[config.mk]
export PLATFORM = ihp-sg13g2
export DESIGN_NAME = axi_stream_tx_flat
export DESIGN_NICKNAME = d
export VERILOG_FILES = /design/src/rtl/axi_stream_tx_pkg.sv /design/src/rtl/axi_stream_tx_if.sv /design/src/rtl/axis_sync_fifo.sv /design/src/rtl/axi_stream_tx.sv /design/src/flat_wrapper.sv
export SDC_FILE = /design/constraint.sdc
export NUM_CORES = 1
export LEC_CHECK = 0
export BUFFER_PORTS_ARGS = -buffer_cell sg13g2_buf_4
export CAP_MARGIN = 20
export CORE_UTILIZATION = 30
export CTS_BUF_LIST = sg13g2_buf_4
export DETAILED_ROUTE_END_ITERATION = 12
export PLACE_DENSITY = 0.55
export SLEW_MARGIN = 20
export SYNTH_ARGS = -nofsm -noshare
export SYNTH_HDL_FRONTEND = slang
export SYNTH_SLANG_ARGS = --single-unit
[constraint.sdc]
create_clock -name aclk -period 1.7 [get_ports aclk]
set_clock_uncertainty 0.1 [all_clocks]
set_input_delay 0.34 -clock aclk [delete_from_list [all_inputs] [get_ports aclk]]
set_output_delay 0.34 -clock aclk [all_outputs]
set_load 0.005 [all_outputs]
[src/rtl/axi_stream_tx_pkg.sv]
// axi_stream_tx_pkg: shared types and sizing helpers for the AXI4-Stream transmitter.
package axi_stream_tx_pkg;
    typedef enum logic {IDLE, IN_PKT} state_t;
    function automatic int entry_width(input int data_width);
        return data_width + 1;
    endfunction
    // One extra pointer bit distinguishes full from empty.
    function automatic int ptr_width(input int depth);
        return $clog2(depth) + 1;
    endfunction
endpackage

[src/rtl/axi_stream_tx_if.sv]
// axi_stream_tx_if: write port and AXI4-Stream master bundle.
interface axi_stream_tx_if #(parameter int DATA_WIDTH = 32);
    logic wr_valid, wr_ready, wr_last, tlast, tvalid, tready;
    logic [DATA_WIDTH-1:0] wr_data, tdata;
    logic [DATA_WIDTH/8-1:0] tkeep;
    modport master (input wr_valid, wr_data, wr_last, tready, output wr_ready, tdata, tkeep, tlast, tvalid);
    modport slave (output wr_valid, wr_data, wr_last, tready, input wr_ready, tdata, tkeep, tlast, tvalid);
endinterface

[src/rtl/axis_sync_fifo.sv]
// axis_sync_fifo: synchronous FIFO with wrap-bit pointers and level output.
module axis_sync_fifo import axi_stream_tx_pkg::*; #(
    parameter int WIDTH = 33,
    parameter int DEPTH = 16
) (
    input  logic                        aclk,
    input  logic                        areset,
    input  logic                        wr_en,
    input  logic                        rd_en,
    input  logic [WIDTH-1:0]            wr_data,
    output logic [WIDTH-1:0]            rd_data,
    output logic                        full,
    output logic                        empty,
    output logic [ptr_width(DEPTH)-1:0] level
);
    localparam int PW = ptr_width(DEPTH);
    logic [WIDTH-1:0] mem [DEPTH];
    logic [PW-1:0] wp, rp;
    assign full = wp == {~rp[PW-1], rp[PW-2:0]};
    assign empty = wp == rp;
    assign level = wp - rp;
    assign rd_data = mem[rp[PW-2:0]];
    always_ff @(posedge aclk)
        if (areset) begin
            wp <= '0;
            rp <= '0;
        end else begin
            if (wr_en && !full) wp <= wp + PW'(1);
            if (rd_en && !empty) rp <= rp + PW'(1);
        end
    always_ff @(posedge aclk)
        if (wr_en && !full) mem[wp[PW-2:0]] <= wr_data;
endmodule

[src/rtl/axi_stream_tx.sv]
// axi_stream_tx: buffered AXI4-Stream master with packet FSM and beat/packet counters.
// Store-and-forward gating and err_oversize are enabled by AXI_STREAM_TX_STORE_FWD_EN.
module axi_stream_tx import axi_stream_tx_pkg::*; #(
    parameter int DATA_WIDTH = 32,
    parameter int FIFO_DEPTH = 16,
    parameter int CNT_WIDTH  = 32
) (
    input  logic                             aclk,
    input  logic                             areset,
    axi_stream_tx_if.master                  s,
    output logic                             busy,
    output logic [ptr_width(FIFO_DEPTH)-1:0] fifo_level,
    output logic [CNT_WIDTH-1:0]             pkt_count,
    output logic [CNT_WIDTH-1:0]             word_count
`ifdef AXI_STREAM_TX_STORE_FWD_EN
    ,
    output logic                             err_oversize
`endif
);
    localparam int EW = entry_width(DATA_WIDTH);
    state_t state;
    logic full, empty, gate, pop, xfer, wr_en;
    logic [EW-1:0] head;
    assign wr_en = s.wr_valid && !full;
    assign s.wr_ready = !full;
    assign s.tkeep = '1;
    assign xfer = s.tvalid && s.tready;
    assign pop = (!s.tvalid || s.tready) && !empty && gate;
    assign busy = state == IN_PKT;
    axis_sync_fifo #(.WIDTH(EW), .DEPTH(FIFO_DEPTH)) u_fifo (
        .aclk(aclk),
        .areset(areset),
        .wr_en(wr_en),
        .rd_en(pop),
        .wr_data({s.wr_last, s.wr_data}),
        .rd_data(head),
        .full(full),
        .empty(empty),
        .level(fifo_level)
    );
`ifdef AXI_STREAM_TX_STORE_FWD_EN
    localparam int PW = ptr_width(FIFO_DEPTH);
    logic [PW-1:0] pkts_held;
    logic rel_q, stuck;
    // A full FIFO with no complete packet can never finish on its own, so let it drain.
    assign stuck = full && pkts_held == '0;
    assign gate = state == IN_PKT || pkts_held != '0 || rel_q || stuck;
    always_ff @(posedge aclk)
        if (areset) begin
            pkts_held <= '0;
            rel_q <= 1'b0;
            err_oversize <= 1'b0;
        end else begin
            pkts_held <= pkts_held + PW'(wr_en && s.wr_last) - PW'(pop && head[EW-1]);
            rel_q <= stuck || (rel_q && !(pop && head[EW-1]));
            if (stuck) err_oversize <= 1'b1;
        end
`else
    assign gate = 1'b1;
`endif
    always_ff @(posedge aclk)
        if (areset) begin
            s.tvalid <= 1'b0;
            s.tdata <= '0;
            s.tlast <= 1'b0;
            state <= IDLE;
            pkt_count <= '0;
            word_count <= '0;
        end else begin
            if (pop) {s.tlast, s.tdata} <= head;
            s.tvalid <= pop || (s.tvalid && !s.tready);
            if (xfer) begin
                word_count <= word_count + CNT_WIDTH'(1);
                pkt_count <= pkt_count + CNT_WIDTH'(s.tlast);
                state <= s.tlast ? IDLE : IN_PKT;
            end
        end
endmodule

[src/flat_wrapper.sv]
// flat-port wrapper written by rule: the top's interface ports become plain ports
module axi_stream_tx_flat import axi_stream_tx_pkg::*;
#(
    parameter int DATA_WIDTH = 32,
    parameter int FIFO_DEPTH = 16,
    parameter int CNT_WIDTH  = 32
)
  (aclk, areset, busy, fifo_level, pkt_count, word_count, s_wr_valid, s_wr_data, s_wr_last, s_tready, s_wr_ready, s_tdata, s_tkeep, s_tlast, s_tvalid);
  axi_stream_tx_if #(.DATA_WIDTH(DATA_WIDTH)) s_i ();
  input  logic aclk;
  input  logic areset;
  output logic busy;
  output logic [ptr_width(FIFO_DEPTH)-1:0] fifo_level;
  output logic [CNT_WIDTH-1:0] pkt_count;
  output logic [CNT_WIDTH-1:0] word_count;
  input wire logic [$bits(s_i.wr_valid)-1:0] s_wr_valid;
  input wire logic [$bits(s_i.wr_data)-1:0] s_wr_data;
  input wire logic [$bits(s_i.wr_last)-1:0] s_wr_last;
  input wire logic [$bits(s_i.tready)-1:0] s_tready;
  output wire logic [$bits(s_i.wr_ready)-1:0] s_wr_ready;
  output wire logic [$bits(s_i.tdata)-1:0] s_tdata;
  output wire logic [$bits(s_i.tkeep)-1:0] s_tkeep;
  output wire logic [$bits(s_i.tlast)-1:0] s_tlast;
  output wire logic [$bits(s_i.tvalid)-1:0] s_tvalid;
  assign s_i.wr_valid = s_wr_valid;
  assign s_i.wr_data = s_wr_data;
  assign s_i.wr_last = s_wr_last;
  assign s_i.tready = s_tready;
  assign s_wr_ready = s_i.wr_ready;
  assign s_tdata = s_i.tdata;
  assign s_tkeep = s_i.tkeep;
  assign s_tlast = s_i.tlast;
  assign s_tvalid = s_i.tvalid;
  axi_stream_tx #(.DATA_WIDTH(DATA_WIDTH), .FIFO_DEPTH(FIFO_DEPTH), .CNT_WIDTH(CNT_WIDTH)) u_core (.aclk(aclk), .areset(areset), .s(s_i), .busy(busy), .fifo_level(fifo_level), .pkt_count(pkt_count), .word_count(word_count));
endmodule
Word-level counts from Yosys, hierarchy flattened
Memories as Yosys holds them, arrays and structs flattened. A register that Yosys moved wholly into a read port is not among the register bits.
Index checks and enable logic that the tools add are counted.
Widths: inputs -> output; s select.

operators by class
  muxes and demuxes = 3
  eq/ne operators = 2
  reduce and logical (&&, ||, !) cells = 12
  bitwise gates (word level) = 1
  $add $sub $neg = 5

operators with widths
  kind                   number
  $add 32x1->32          1
  $add 32x1->32 const B  1
  $add 5x1->5 const B    2
  $eq 5x5->1             2
  $logic_and 1x1->1      6
  $sub 5x5->5            1
  $logic_not 1->1        4
  $mux 1                 3
  $logic_or 1x1->1       2
  $not 1->1              1

storage, ports and cells
  word-level logic and storage cells = 30
  register bits = 76
  memory bits (writable) = 528
  output and inout bits = 109
  memories kept = 1
  bits of input ports = 37

memory list
  name               words  width  read ports  clocked after Yosys merged registers in  wr ports  RTL line              source
  u_core.u_fifo.mem  16     33     1           1                                        1         axis_sync_fifo.sv:17  logic [WIDTH-1:0] mem [DEPTH];

Depth between registers and ports, before layout
Gate-level depths: netlist of the first run.

  depth in word-level cells = 7
  mapped depth = 10
  mapped depth without buffers = 5

Hierarchy
A second synthesis of the first run with hierarchy kept.

second synthesis, totals
  cell total of the unflattened synthesis = 2,063
  area, all modules = 56,284.5 sq um

modules (own cells, without submodules)
  module          instances  area each (sq um)  cells an instance  seq. area each (sq um)
  axis_sync_fifo  1          46,953.0           1,517              26,551.9
  axi_stream_tx   1          9,331.5            546                4,849.9

Worst setup path after synthesis of the first run
OpenSTA, ideal clock, no wires.

  path kind = input to register
  from = input s_tready
  to = register u_core.word_count[24]
  setup time = 0.126 ns
  data arrival time = 1.340 ns
  path buffers = 4
  data required time = 1.474 ns
  stages on the path = 9
  path slack = 0.133 ns
  path through = buf_2 > and4_1 > buf_2 > and4_1 > buf_2 > nand4_1 > buf_4 > or3_1 > a21oi_1

between the ends
  longest elaborated chain between the ends = 1

ends and longest elaborated chain
  item                  RTL line             source
  from (decl)           flat_wrapper.sv:19   input wire logic [$bits(s_i.tready)-1:0] s_tready;
  $logic_and 1x1->1     axi_stream_tx.sv:27  assign xfer = s.tvalid && s.tready;
  to (signal assigned)  axi_stream_tx.sv:73  word_count <= word_count + CNT_WIDTH'(1);
  to (decl)             axi_stream_tx.sv:14  output logic [CNT_WIDTH-1:0] word_count

Every way passes these cells.
A chain may end at the register's enable or synchronous reset.

Worst setup path in the final report of the first run
  from = register u_core.u_fifo.rp[0]
  to = output fifo_level[4]

between the ends
  longest elaborated chain between the ends = 1

ends and longest elaborated chain
  item                    RTL line              source
  from (decl)             axis_sync_fifo.sv:18  logic [PW-1:0] wp, rp;
  from (signal assigned)  axis_sync_fifo.sv:29  if (rd_en && !empty) rp <= rp + PW'(1);
  $sub 5x5->5             axis_sync_fifo.sv:21  assign level = wp - rp;
  to (decl)               flat_wrapper.sv:13    output logic [ptr_width(FIFO_DEPTH)-1:0] fifo_level;

Every way passes these cells.

==> results.txt, run 1 <==
----------------------------------------------------
[Logic synthesis]
  Post-synthesis cell count ... 2,133
  Total of flip-flops plus latches after synthesis ... 637
  Post-Syn Area ... 55,400 sq um
  Count of warnings emitted by yosys ... 1
  Top cell type by total area after synthesis ... dfrbpq_1
  Mean Syn Cell Area ... 26.0 sq um
  Distinct cells, synth ... 34
  Cells taking the most area after synthesis ... dfrbpq_1, mux2_1, mux4_1, buf_16, buf_1
  Area fraction of the dominant cell type after synthesis ... 56.4%
  Share of synthesized area occupied by flip-flops and latches ... 56.4%

[Die]
  I/O pin count ... 146
  Initial core utilization ... 30.2%
  Number of rows created at floorplan ... 113
  Die span in y ... 465 um
  Num tapcells ... 0
  Die area ... 216,000 sq um
  Die Wd ... 465 um
  Core region area ... 183,000 sq um

[GRT]
  Antenna violations before repair ... 1
  Global-route usage over all layers ... 6.48%
  Global-route wire length before repair ... 160 mm
  Vias in the first global route ... 20,300
  Grt ovf ... 0
  Maximum number of pins on one net before global-route repair ... 17

[Timing]
  RSZ-0062 raised after global routing ... true
  Remaining max-slew budget at the tightest pin ... 86.2%
  Final clock period utilization by the worst path ... 129%
  Post-layout minimum cycle time ... 2200 ps
  Setup WS post-layout ... -498 ps
  Final slew viol count ... 0
  Number of max-fanout violations in the final report ... 1
  Setup tns final ... -58,470 ps
  FMAX ... 0.455 GHz
  Slew at the pin with the worst max-slew slack ... 346 ps
  Final number of setup-violating endpoints ... 512
  Final hold vios ... 0

[Setup path]
  Startpoint type of the worst setup path ... flop
  Biggest fanout along the worst timing path ... 3
  Category of the worst setup path capture point ... output pin
  Critical path required time ... 1260 ps
  FF-to-FF path depth ... 14
  Crit Path Category ... flop to output pin
  Signal arrival time at the worst endpoint ... 1760 ps

[Hold path]
  Hold Path Cell Cnt ... 2
  Worst min path class ... flop to flop

[Route]
  Starting DRC count in detailed routing ... 674
  Vias per cell ... 5.52
  Via count ... 18,500
  Total length of routed Metal3 wires ... 52.7 mm
  Final WL ... 110 mm
  Number of search-and-repair iterations in the first detailed-routing pass ... 4
  Routed Metal2 length ... 56.0 mm
  Post-DR wirelength/cell ... 32.7 um
  Routed wl Metal4 ... 923 um
  Antenna Nets Post-Route ... 0
  Remaining design rule violation count ... 0

[Cells and area]
  Commonest cells after routing, fill and taps aside ... tiehi, dfrbpq_1, mux2_1
  Number of antenna diodes ... 0
  Most common library cell in the layout ignoring fill and taps ... tiehi
  Number of fill cells ... 11,100
  Net total in the final layout ... 3,331
  Layout Area Growth over Synthesis ... 25.0%
  Utilization of the core after routing ... 37.8%
  Proportion of layout cells with a drive suffix above 1 ... 18.9%

[Pwr]
  Cell Int Power ... 30.6 mW
  Reported leakage power ... 7590 nW
  Pwr Density ... 550 nW/um^2
  Clock Power Share ... 20.9%
  Combinational share of power ... 19.1%
  Switching Share ... 19.5%
  Worst ir drop on vdd ... 16,600 uV
  Sw power ... 7.42 mW
  Power share of the sequential group ... 60.0%

[CTS]
  H-tree depth ... 5
  CTS max path bufs ... 4
  Worst-skew pair later-pin latency ... 610 ps
  Clock input transition at the sequential cells of the worst setup and hold paths ... 40 ps
  Number of buffers created by CTS ... 167
  Clock root buffer master ... buf_4
  TritonCTS clock tree ... done
  Number of clock sinks ... 637

[Place]
  Gpl congestion ... 0.449
  Number of port buffers ... 141
  Final HPWL DP ... 78.9 mm

[Run status]
  Outcome ... complete, but fails checks
  Failing checks ... fanout limit, setup timing

[Run]
  Max capacitance violation total ... 0

----------------------------------------------------
## path summary, 6_finish.rpt
| check | start | end | slack (ps) |
|---|---|---|---|
| max reg2reg | u_core.u_fifo.rp[0] | u_core.u_fifo.mem[4][2] | -250 |
| min reg2reg | u_core.s.tdata[21] | u_core.s.tdata[21] | 200 |
| min | u_core.s.tdata[21] | u_core.s.tdata[21] | 200 |
| max | u_core.u_fifo.rp[0] | fifo_level[4] | -500 |
## final cells by class
type                    instances  area (sq um)  area share, %
inverters                      17          94.3          0.136
flip-flops and latches        637         31200           45.1
multi-input cells            1229         20700           29.9
tie cells                     641          4650           6.72
repair buffers                601          9620           13.9
clock inverters                54           325          0.469
clock buffers                 177          2570           3.71
## timing repair
item	in CTS	in global routing
resized for setup	66	278
pin swaps	18	29
setup buffers	21	69
hold endpoints to repair	506	1
hold buffers	35	1
endpoints found under the setup margin	345	477
## flip-flops by register name, indices dropped and copies added, names as in the netlist
| signal | cells |
|---|---|
| u_core.u_fifo.mem | 528 |
| u_core.u_fifo.wp | 5 |
| u_core.busy | 1 |
| u_core.u_fifo.rp | 5 |
| u_core.s.tdata | 32 |
| u_core.s.tlast | 1 |
| u_core.word_count | 32 |
| u_core.pkt_count | 32 |
| u_core.s.tvalid | 1 |
## kinds of logic after synthesis
logic type / count (synthesis) / synth area share (%)
xor gates and xnor gates: 60 / 1.57
and+or+nand+nor: 388 / 6.42
buffers and inverters: 266 / 6.73
DFF: 637 / 56.4
AOI/OAI and AO/OA: 89 / 1.48
other: 1 / 0.0131
muxes: 692 / 27.4
## power by group through the flow
stage,Clock [mW],Sequential (mW),Combinational (mW)
after global routing,8.77,22.9,7.76
after detailed placement,0,23.1,6.32
after floorplan,0,22.8,4.43
after global placement,0,23.1,6.33
after CTS,8.07,22.8,6.53
final,7.96,22.8,7.26
## routing by layer
metal / vias up / track usage, % / share of wire (%)
Metal5: - / 0 / 0.020
Metal4: 4 / 0.0689 / 0.84
Metal3: 123 / 11.6 / 48
Metal2: 8364 / 14.5 / 51
Metal1: 10000 / - / -
## worst max-delay path, cell delays in order (launching register included)
cell and delay [ps]:
dfrbpq_2 190, buf_8 80, buf_16 70, nor2b_2 90, a221oi_1 160, nor3_1 70, a221oi_1 120, xnor2_1 210
buf_4 170
## metrics by stage
step	hold slack (ps)	cells	power (mW)	instance area (sq um)	setup WS, ps
after detailed placement	193	3007	29.4	61900	-321
final	202	3356	38.0	69200	-498
after CTS	16.9	3291	37.4	65900	-528
after global placement	189	3007	29.4	61900	-299
after floorplan	172	2773	27.2	60000	133
after global routing	86.7	3356	39.5	69200	-658
## synthesized netlist by cell type (all sizes together)
cell	number
xor2	36
or3	15
dfrbpq	637
nor3	14
buf	249
mux2	560
nand2	99
nand3b	3
a22oi	1
nor2b	7
and2	4
o21ai	24
nand2b	72
a21oi	62
tiehi	1
inv	17
nor2	61
nor4	9
nand4	47
or2	1
xnor2	24
and4	8
a221oi	2
mux4	132
and3	5
nand3	43
Power figures use the tool's default switching activity.
==> run 2: changes to the inputs <==
ABC_AREA = 1   (was default)
==> run 2 against run 1 <==
The flow still finishes with violations (fanout limit, setup timing). Total power increased by 0.98%. Setup slack better by 150 ps. Hold slack worse by 18 ps. Sequential cell count is the same. Die area is 3.0% lower. Maximum frequency increased by 7.3%. Via count rose by 36%. Sequential power is essentially flat. Synthesized cell count rose by 52%. Clock power decreased by 0.6%. Non-clock buffer count grew 174. Critical path type unchanged. Largest cell class unchanged. Largest power group unchanged.
==> results.txt, run 2 <==
----------------------------------------------------
[Cells and area]
  Number of fill cells ... 11,100
  Commonest cells after routing, fill and taps aside ... tiehi, dfrbpq_1, nand2_1
  Most common library cell in the layout ignoring fill and taps ... tiehi
  Layout Area Growth over Synthesis ... 30.9%
  Proportion of layout cells with a drive suffix above 1 ... 15.5%
  Number of antenna diodes ... 0
  Net total in the final layout ... 4,574
  Finished layout cell area ... 70,100 sq um
  Number of flip-flops under the largest register name ... 528
  Utilization of the core after routing ... 39.6%

[Logic synthesis]
  Most used DFF post-synth ... dfrbpq_1
  Top-count cell post-synth ... dfrbpq_1
  Post-Syn Area ... 53,600 sq um
  Distinct cells, synth ... 32
  Top cell type by total area after synthesis ... dfrbpq_1
  Mean Syn Cell Area ... 16.6 sq um
  Post-synthesis cell count ... 3,234
  Count of warnings emitted by yosys ... 1
  Most numerous cell types in the synthesized netlist ... dfrbpq_1, nand2_1, o21ai_1, nand3_1, a21oi_1
  Share of synthesized area occupied by flip-flops and latches ... 58.3%
  Area fraction of the dominant cell type after synthesis ... 58.3%
  Total of flip-flops plus latches after synthesis ... 637
  Cells taking the most area after synthesis ... dfrbpq_1, o21ai_1, nand2_1, nand3_1, a21oi_1

[Die]
  Num tapcells ... 0
  Die span in y ... 458 um
  Die area ... 209,000 sq um
  Initial core utilization ... 30.3%
  Die Wd ... 458 um
  Core region area ... 177,000 sq um
  I/O pin count ... 146
  Number of rows created at floorplan ... 111

[CTS]
  Number of clock sinks ... 637
  Clock input transition at the sequential cells of the worst setup and hold paths ... 40 ps
  H-tree depth ... 5
  CTS max path bufs ... 4
  Worst-skew pair later-pin latency ... 610 ps
  Number of buffers created by CTS ... 165
  Clock root buffer master ... buf_4
  TritonCTS clock tree ... done

[Run status]
  Failing checks ... fanout limit, setup timing
  Outcome ... complete, but fails checks

[Timing]
  Setup WS post-layout ... -349 ps
  Number of max-fanout violations in the final report ... 1
  Final number of setup-violating endpoints ... 22
  FMAX ... 0.488 GHz
  Final hold vios ... 0
  Final clock period utilization by the worst path ... 121%
  Remaining max-slew budget at the tightest pin ... 86.2%
  Post-layout minimum cycle time ... 2050 ps
  RSZ-0062 raised after global routing ... true
  Final slew viol count ... 0
  Slew at the pin with the worst max-slew slack ... 346 ps

[Pwr]
  Switching Share ... 23.3%
  Pwr Density ... 548 nW/um^2
  Sw power ... 8.96 mW
  Power, Total ... 38.4 mW
  Clock Power Share ... 20.6%
  Combinational share of power ... 20.2%
  Reported leakage power ... 7050 nW
  Worst ir drop on vdd ... 19,800 uV
  Cell Int Power ... 29.4 mW
  Power share of the sequential group ... 59.1%

[Setup path]
  FF-to-FF path depth ... 12
  Startpoint type of the worst setup path ... flop
  Critical path required time ... 1260 ps
  Crit Path Category ... flop to output pin
  Worst R2R Start ... u_core.u_fifo.rp[0]
  Setup slack of the most critical reg-to-reg path ... -40 ps
  Category of the worst setup path capture point ... output pin
  Reg-to-Reg End ... u_core.u_fifo.mem[12][1]
  Biggest fanout along the worst timing path ... 7
  CP Cell Sequence ... buf_8, inv_2, nor2_2, nor2_2, a21oi_2, nand2_2, nand2_2, buf_1, a21oi_2, xnor2_1, buf_4
  Worst-path cell with the longest stage delay ... dfrbpq_2
  Signal arrival time at the worst endpoint ... 1610 ps
  Largest incremental delay on the critical path ... 210 ps

[Route]
  Vias per cell ... 5.50
  Remaining design rule violation count ... 0
  Via count ... 25,300
  Number of search-and-repair iterations in the first detailed-routing pass ... 5
  Post-DR wirelength/cell ... 27.6 um
  Antenna Nets Post-Route ... 0
  Final WL ... 127 mm
  Starting DRC count in detailed routing ... 1,191

[GRT]
  Antenna violations before repair ... 1
  Vias in the first global route ... 25,900
  Global-route wire length before repair ... 187 mm
  Global-route usage over all layers ... 7.67%
  Grt ovf ... 0
  Maximum number of pins on one net before global-route repair ... 17

[Hold path]
  Min-Delay Startpoint ... u_core.u_fifo.mem[0][8]
  Hold Path Cell Cnt ... 2
  Worst min path class ... flop to flop
  Hold Crit Endpoint ... u_core.u_fifo.mem[0][8]

[Place]
  Number of port buffers ... 141
  Worst setup timing slack at the placement stage ... -408 ps
  Final HPWL DP ... 95.2 mm
  Gpl congestion ... 0.470
  Cell area after placement ... 64,200 sq um

[Run]
  Max capacitance violation total ... 0

----------------------------------------------------
run 2: kinds of logic (layout without fill, tap and decap cells):
family / Yosys count / in the layout / synth area share, %
muxes: 2 / 2 / 0.0678
DFF: 637 / 637 / 58.3
and+or+nand+nor: 1298 / 1298 / 19.7
AOI/OAI and AO/OA: 883 / 883 / 15.6
buffers and inverters: 406 / 1129 / 6.16
other: 1 / 641 / 0.0136
xor gates and xnor gates: 7 / 7 / 0.190
run 2: per-stage QoR:
step	hold WS, ps	TNS (ps)	std cells
3_5_place_dp	177	-12050	4281
3_3_place_gp	174	-709	4280
6_report	185	-1500	4597
4_1_cts	0.644	-2010	4552
5_1_grt	82.7	-19020	4597
2_1_floorplan	165	0	3874
run 2: worst max path at each step:
stage	start	to	slack (ps)	cells past startpoint
2_1_floorplan	s_tready	u_core.word_count[20]	50	12
3_3_place_gp	u_core.u_fifo.rp[0]	u_core.u_fifo.mem[2][32]	-40	11
3_5_place_dp	u_core.u_fifo.rp[0]	u_core.s.tdata[0]	-410	13
4_1_cts	u_core.u_fifo.rp[1]	fifo_level[3]	-440	8
5_1_grt	u_core.u_fifo.rp[1]	fifo_level[3]	-570	8
6_report	u_core.u_fifo.rp[0]	fifo_level[4]	-350	11
run 2: routing by layer:
metal,routed length [um],vias to the layer above,global-route usage (%),share of wire [%]
Metal5,14,-,0,0.011
Metal4,2650,2,0.0277,2.1
Metal3,59900,324,13.4,47
Metal2,64300,11500,17.5,51
Metal1,-,13400,-,-
run 2: final cells by class:
class                           count  area (sq um)  area share (%)
Clock buffer                      177          2570            3.67
Clock inverter                     50           288           0.412
Inverter                          127           719            1.03
Multi-Input combinational cell   2190         19200            27.4
Sequential cell                   637         31200            44.6
Tie cell                          641          4650            6.64
Timing Repair Buffer              775         11400            16.3
run 2: power groups by stage:
| stage | Clock (mW) | Sequential (mW) | Combinational (mW) |
|---|---|---|---|
| after floorplan | 0 | 22.8 | 3.98 |
| after global placement | 0 | 23.0 | 7.36 |
| after detailed placement | 0 | 23.0 | 7.39 |
| after CTS | 7.99 | 22.7 | 7.59 |
| after global routing | 8.66 | 22.8 | 8.69 |
| final | 7.91 | 22.7 | 7.78 |
run 2: worst max-delay path: cells and delay by family (launching register included):
| kind | cells | cell delay (ps) |
|---|---|---|
| xor+xnor | 1 | 90 |
| buf+inv | 4 | 350 |
| flops | 1 | 210 |
| compound gates | 2 | 140 |
| simple gates | 4 | 220 |
run 2: timing repair:
item / in CTS / in global routing
endpoints found under the hold margin: 179 / 2
resized for setup: 28 / 206
setup buffers: 13 / 50
pin swaps: 4 / 27
endpoints found under the setup margin: 216 / 383
hold buffers: 35 / 1
==> run 3: changes to the inputs <==
SETUP_SLACK_MARGIN = 0.5   (was default)
==> run 3 against run 2 <==
The run still ends with fanout limit, setup timing unresolved. Global-route usage rose by 0.24 points. Wire length rose by 4.3%. Clock power rose by 2%. Non-clock buffer count rose by 121. Register-to-register slack got worse by 490 ps. Critical path type is now flop to flop. Critical endpoint is now u_core.s.tdata[8]. Highest routed layer unchanged.
==> results.txt, run 3 (synthesis gave the netlist of run 2 again) <==
----------------------------------------------------
[GRT]
  Global-route usage over all layers ... 7.91%
  Antenna violations before repair ... 1
  Grt ovf ... 0
  Global-route wire length before repair ... 193 mm
  Maximum number of pins on one net before global-route repair ... 17
  Vias in the first global route ... 26,300

[Timing]
  Setup tns final ... -99,180 ps
  Number of max-fanout violations in the final report ... 1
  Post-layout minimum cycle time ... 2230 ps
  RSZ-0062 raised after global routing ... true
  Final clock period utilization by the worst path ... 131%
  Final number of setup-violating endpoints ... 575
  Setup WS post-layout ... -532 ps
  FMAX ... 0.448 GHz
  Final slew viol count ... 0
  Slew at the pin with the worst max-slew slack ... 359 ps
  Final hold vios ... 0
  Remaining max-slew budget at the tightest pin ... 85.7%

[Pwr]
  Combinational share of power ... 24.1%
  Sw power ... 9.70 mW
  Pwr Density ... 522 nW/um^2
  Reported leakage power ... 6780 nW
  Switching Share ... 23.9%
  Clock Power Share ... 19.8%
  Power, Total ... 40.6 mW
  Power share of the sequential group ... 56.1%
  Cell Int Power ... 30.9 mW
  Worst ir drop on vdd ... 17,900 uV

[Hold path]
  Worst min path class ... flop to flop

[Cells and area]
  Most common library cell in the layout ignoring fill and taps ... tiehi
  Number of flip-flops under the largest register name ... 528
  Non-filler instance count after layout ... 4,730
  Net total in the final layout ... 4,695
  Layout Area Growth over Synthesis ... 45.3%
  Utilization of the core after routing ... 44.0%
  Proportion of layout cells with a drive suffix above 1 ... 25.9%
  Commonest cells after routing, fill and taps aside ... tiehi, dfrbpq_1, o21ai_1
  Number of antenna diodes ... 0

[Die]
  Die Wd ... 458 um
  Num tapcells ... 0
  Die span in y ... 458 um
  Initial core utilization ... 30.3%
  Die area ... 209,000 sq um
  I/O pin count ... 146
  Core region area ... 177,000 sq um
  Number of rows created at floorplan ... 111

[Place]
  Gpl congestion ... 0.474
  Number of port buffers ... 141
  Number of cells in the design after placement ... 4,280
  Final HPWL DP ... 96.1 mm

[CTS]
  Number of clock sinks ... 637
  Worst-skew pair later-pin latency ... 630 ps
  Clock root buffer master ... buf_4
  Clock input transition at the sequential cells of the worst setup and hold paths ... 50 ps
  Number of buffers created by CTS ... 165
  CTS max path bufs ... 4
  H-tree depth ... 5
  TritonCTS clock tree ... done

[Route]
  Final WL ... 132 mm
  Number of search-and-repair iterations in the first detailed-routing pass ... 5
  Routed Metal2 length ... 66.6 mm
  Vias per cell ... 5.44
  Antenna Nets Post-Route ... 0
  Total length of routed Metal3 wires ... 62.8 mm
  Highest Signal Layer ... Metal5
  Via count ... 25,700
  Post-DR wirelength/cell ... 28.0 um
  Routed wl Metal4 ... 2.79 mm
  Starting DRC count in detailed routing ... 1,212
  Remaining design rule violation count ... 0

[Run]
  Max capacitance violation total ... 0

[Run status]
  Outcome ... complete, but fails checks
  Failing checks ... fanout limit, setup timing

[Setup path]
  Signal arrival time at the worst endpoint ... 2610 ps
  Startpoint type of the worst setup path ... flop
  Crit Path Category ... flop to flop
  Critical path required time ... 2070 ps
  Category of the worst setup path capture point ... flop
  Biggest fanout along the worst timing path ... 7

----------------------------------------------------
## run 3: power by group through the flow
stage	sequential (mW)	clock, mW	combinational, mW
after CTS	22.8	8.08	8.77
after global routing	22.9	8.80	10.7
after detailed placement	23.0	0	7.86
final	22.8	8.05	9.78
after floorplan	22.8	0	4.66
after global placement	23.0	0	7.83
## run 3: what timing repair did
| item | 4_1_cts | 5_1_grt |
|---|---|---|
| endpoints found under the setup margin | 730 | 733 |
| pin swaps | 22 | 42 |
| endpoints found under the hold margin | 165 | 0 |
| hold buffers | 36 | 0 |
| setup buffers | 95 | 80 |
| resized for setup | 466 | 498 |
## run 3: routing by layer
metal	track usage, %	up-vias
Metal5	0	-
Metal4	0.0534	14
Metal3	14.0	391
Metal2	17.9	11600
Metal1	-	13700
## run 3: worst paths after layout
check	startpoint	end	slack, ps	depth (start not counted)
worst min-delay path	u_core.u_fifo.mem[9][5]	u_core.u_fifo.mem[9][5]	190	2
worst min register to register	u_core.u_fifo.mem[9][5]	u_core.u_fifo.mem[9][5]	190	2
worst max register to register	u_core.u_fifo.wp[1]	u_core.s.tdata[8]	-530	21
worst max-delay path	u_core.u_fifo.wp[1]	u_core.s.tdata[8]	-530	21
## run 3: metrics by stage
stage	setup WS, ps	instance area [sq um]	hold slack (ps)
after floorplan	50.6	61400	164
after global placement	-44.0	63800	175
after detailed placement	-51.6	63800	177
after CTS	-457	72900	149
after global routing	-675	77800	132
final	-532	77800	186
## run 3: area by class of cell
type | count | area (sq um)
clock inverter | 62 | 372
fill | 10500 | 99200
timing repair buffer | 896 | 17600
clock buffer | 177 | 2570
sequential | 637 | 31300
inverter | 127 | 780
multi-input combinational | 2190 | 20600
tie | 641 | 4650
## run 3: critical path, stage by stage (launching register included)
cell      delay (ps)
dfrbpq_2         200
xor2_1           100
buf_1             80
buf_1             70
buf_2             70
nor4_2           180
buf_1            120
buf_1             70
buf_1             90
buf_1             90
buf_1             80
buf_1             60
buf_1             70
nand2_2           80
buf_8            100
nand2_2           70
buf_8            110
inv_16            40
buf_16            80
buf_16            70
buf_1             70
a21oi_1           70
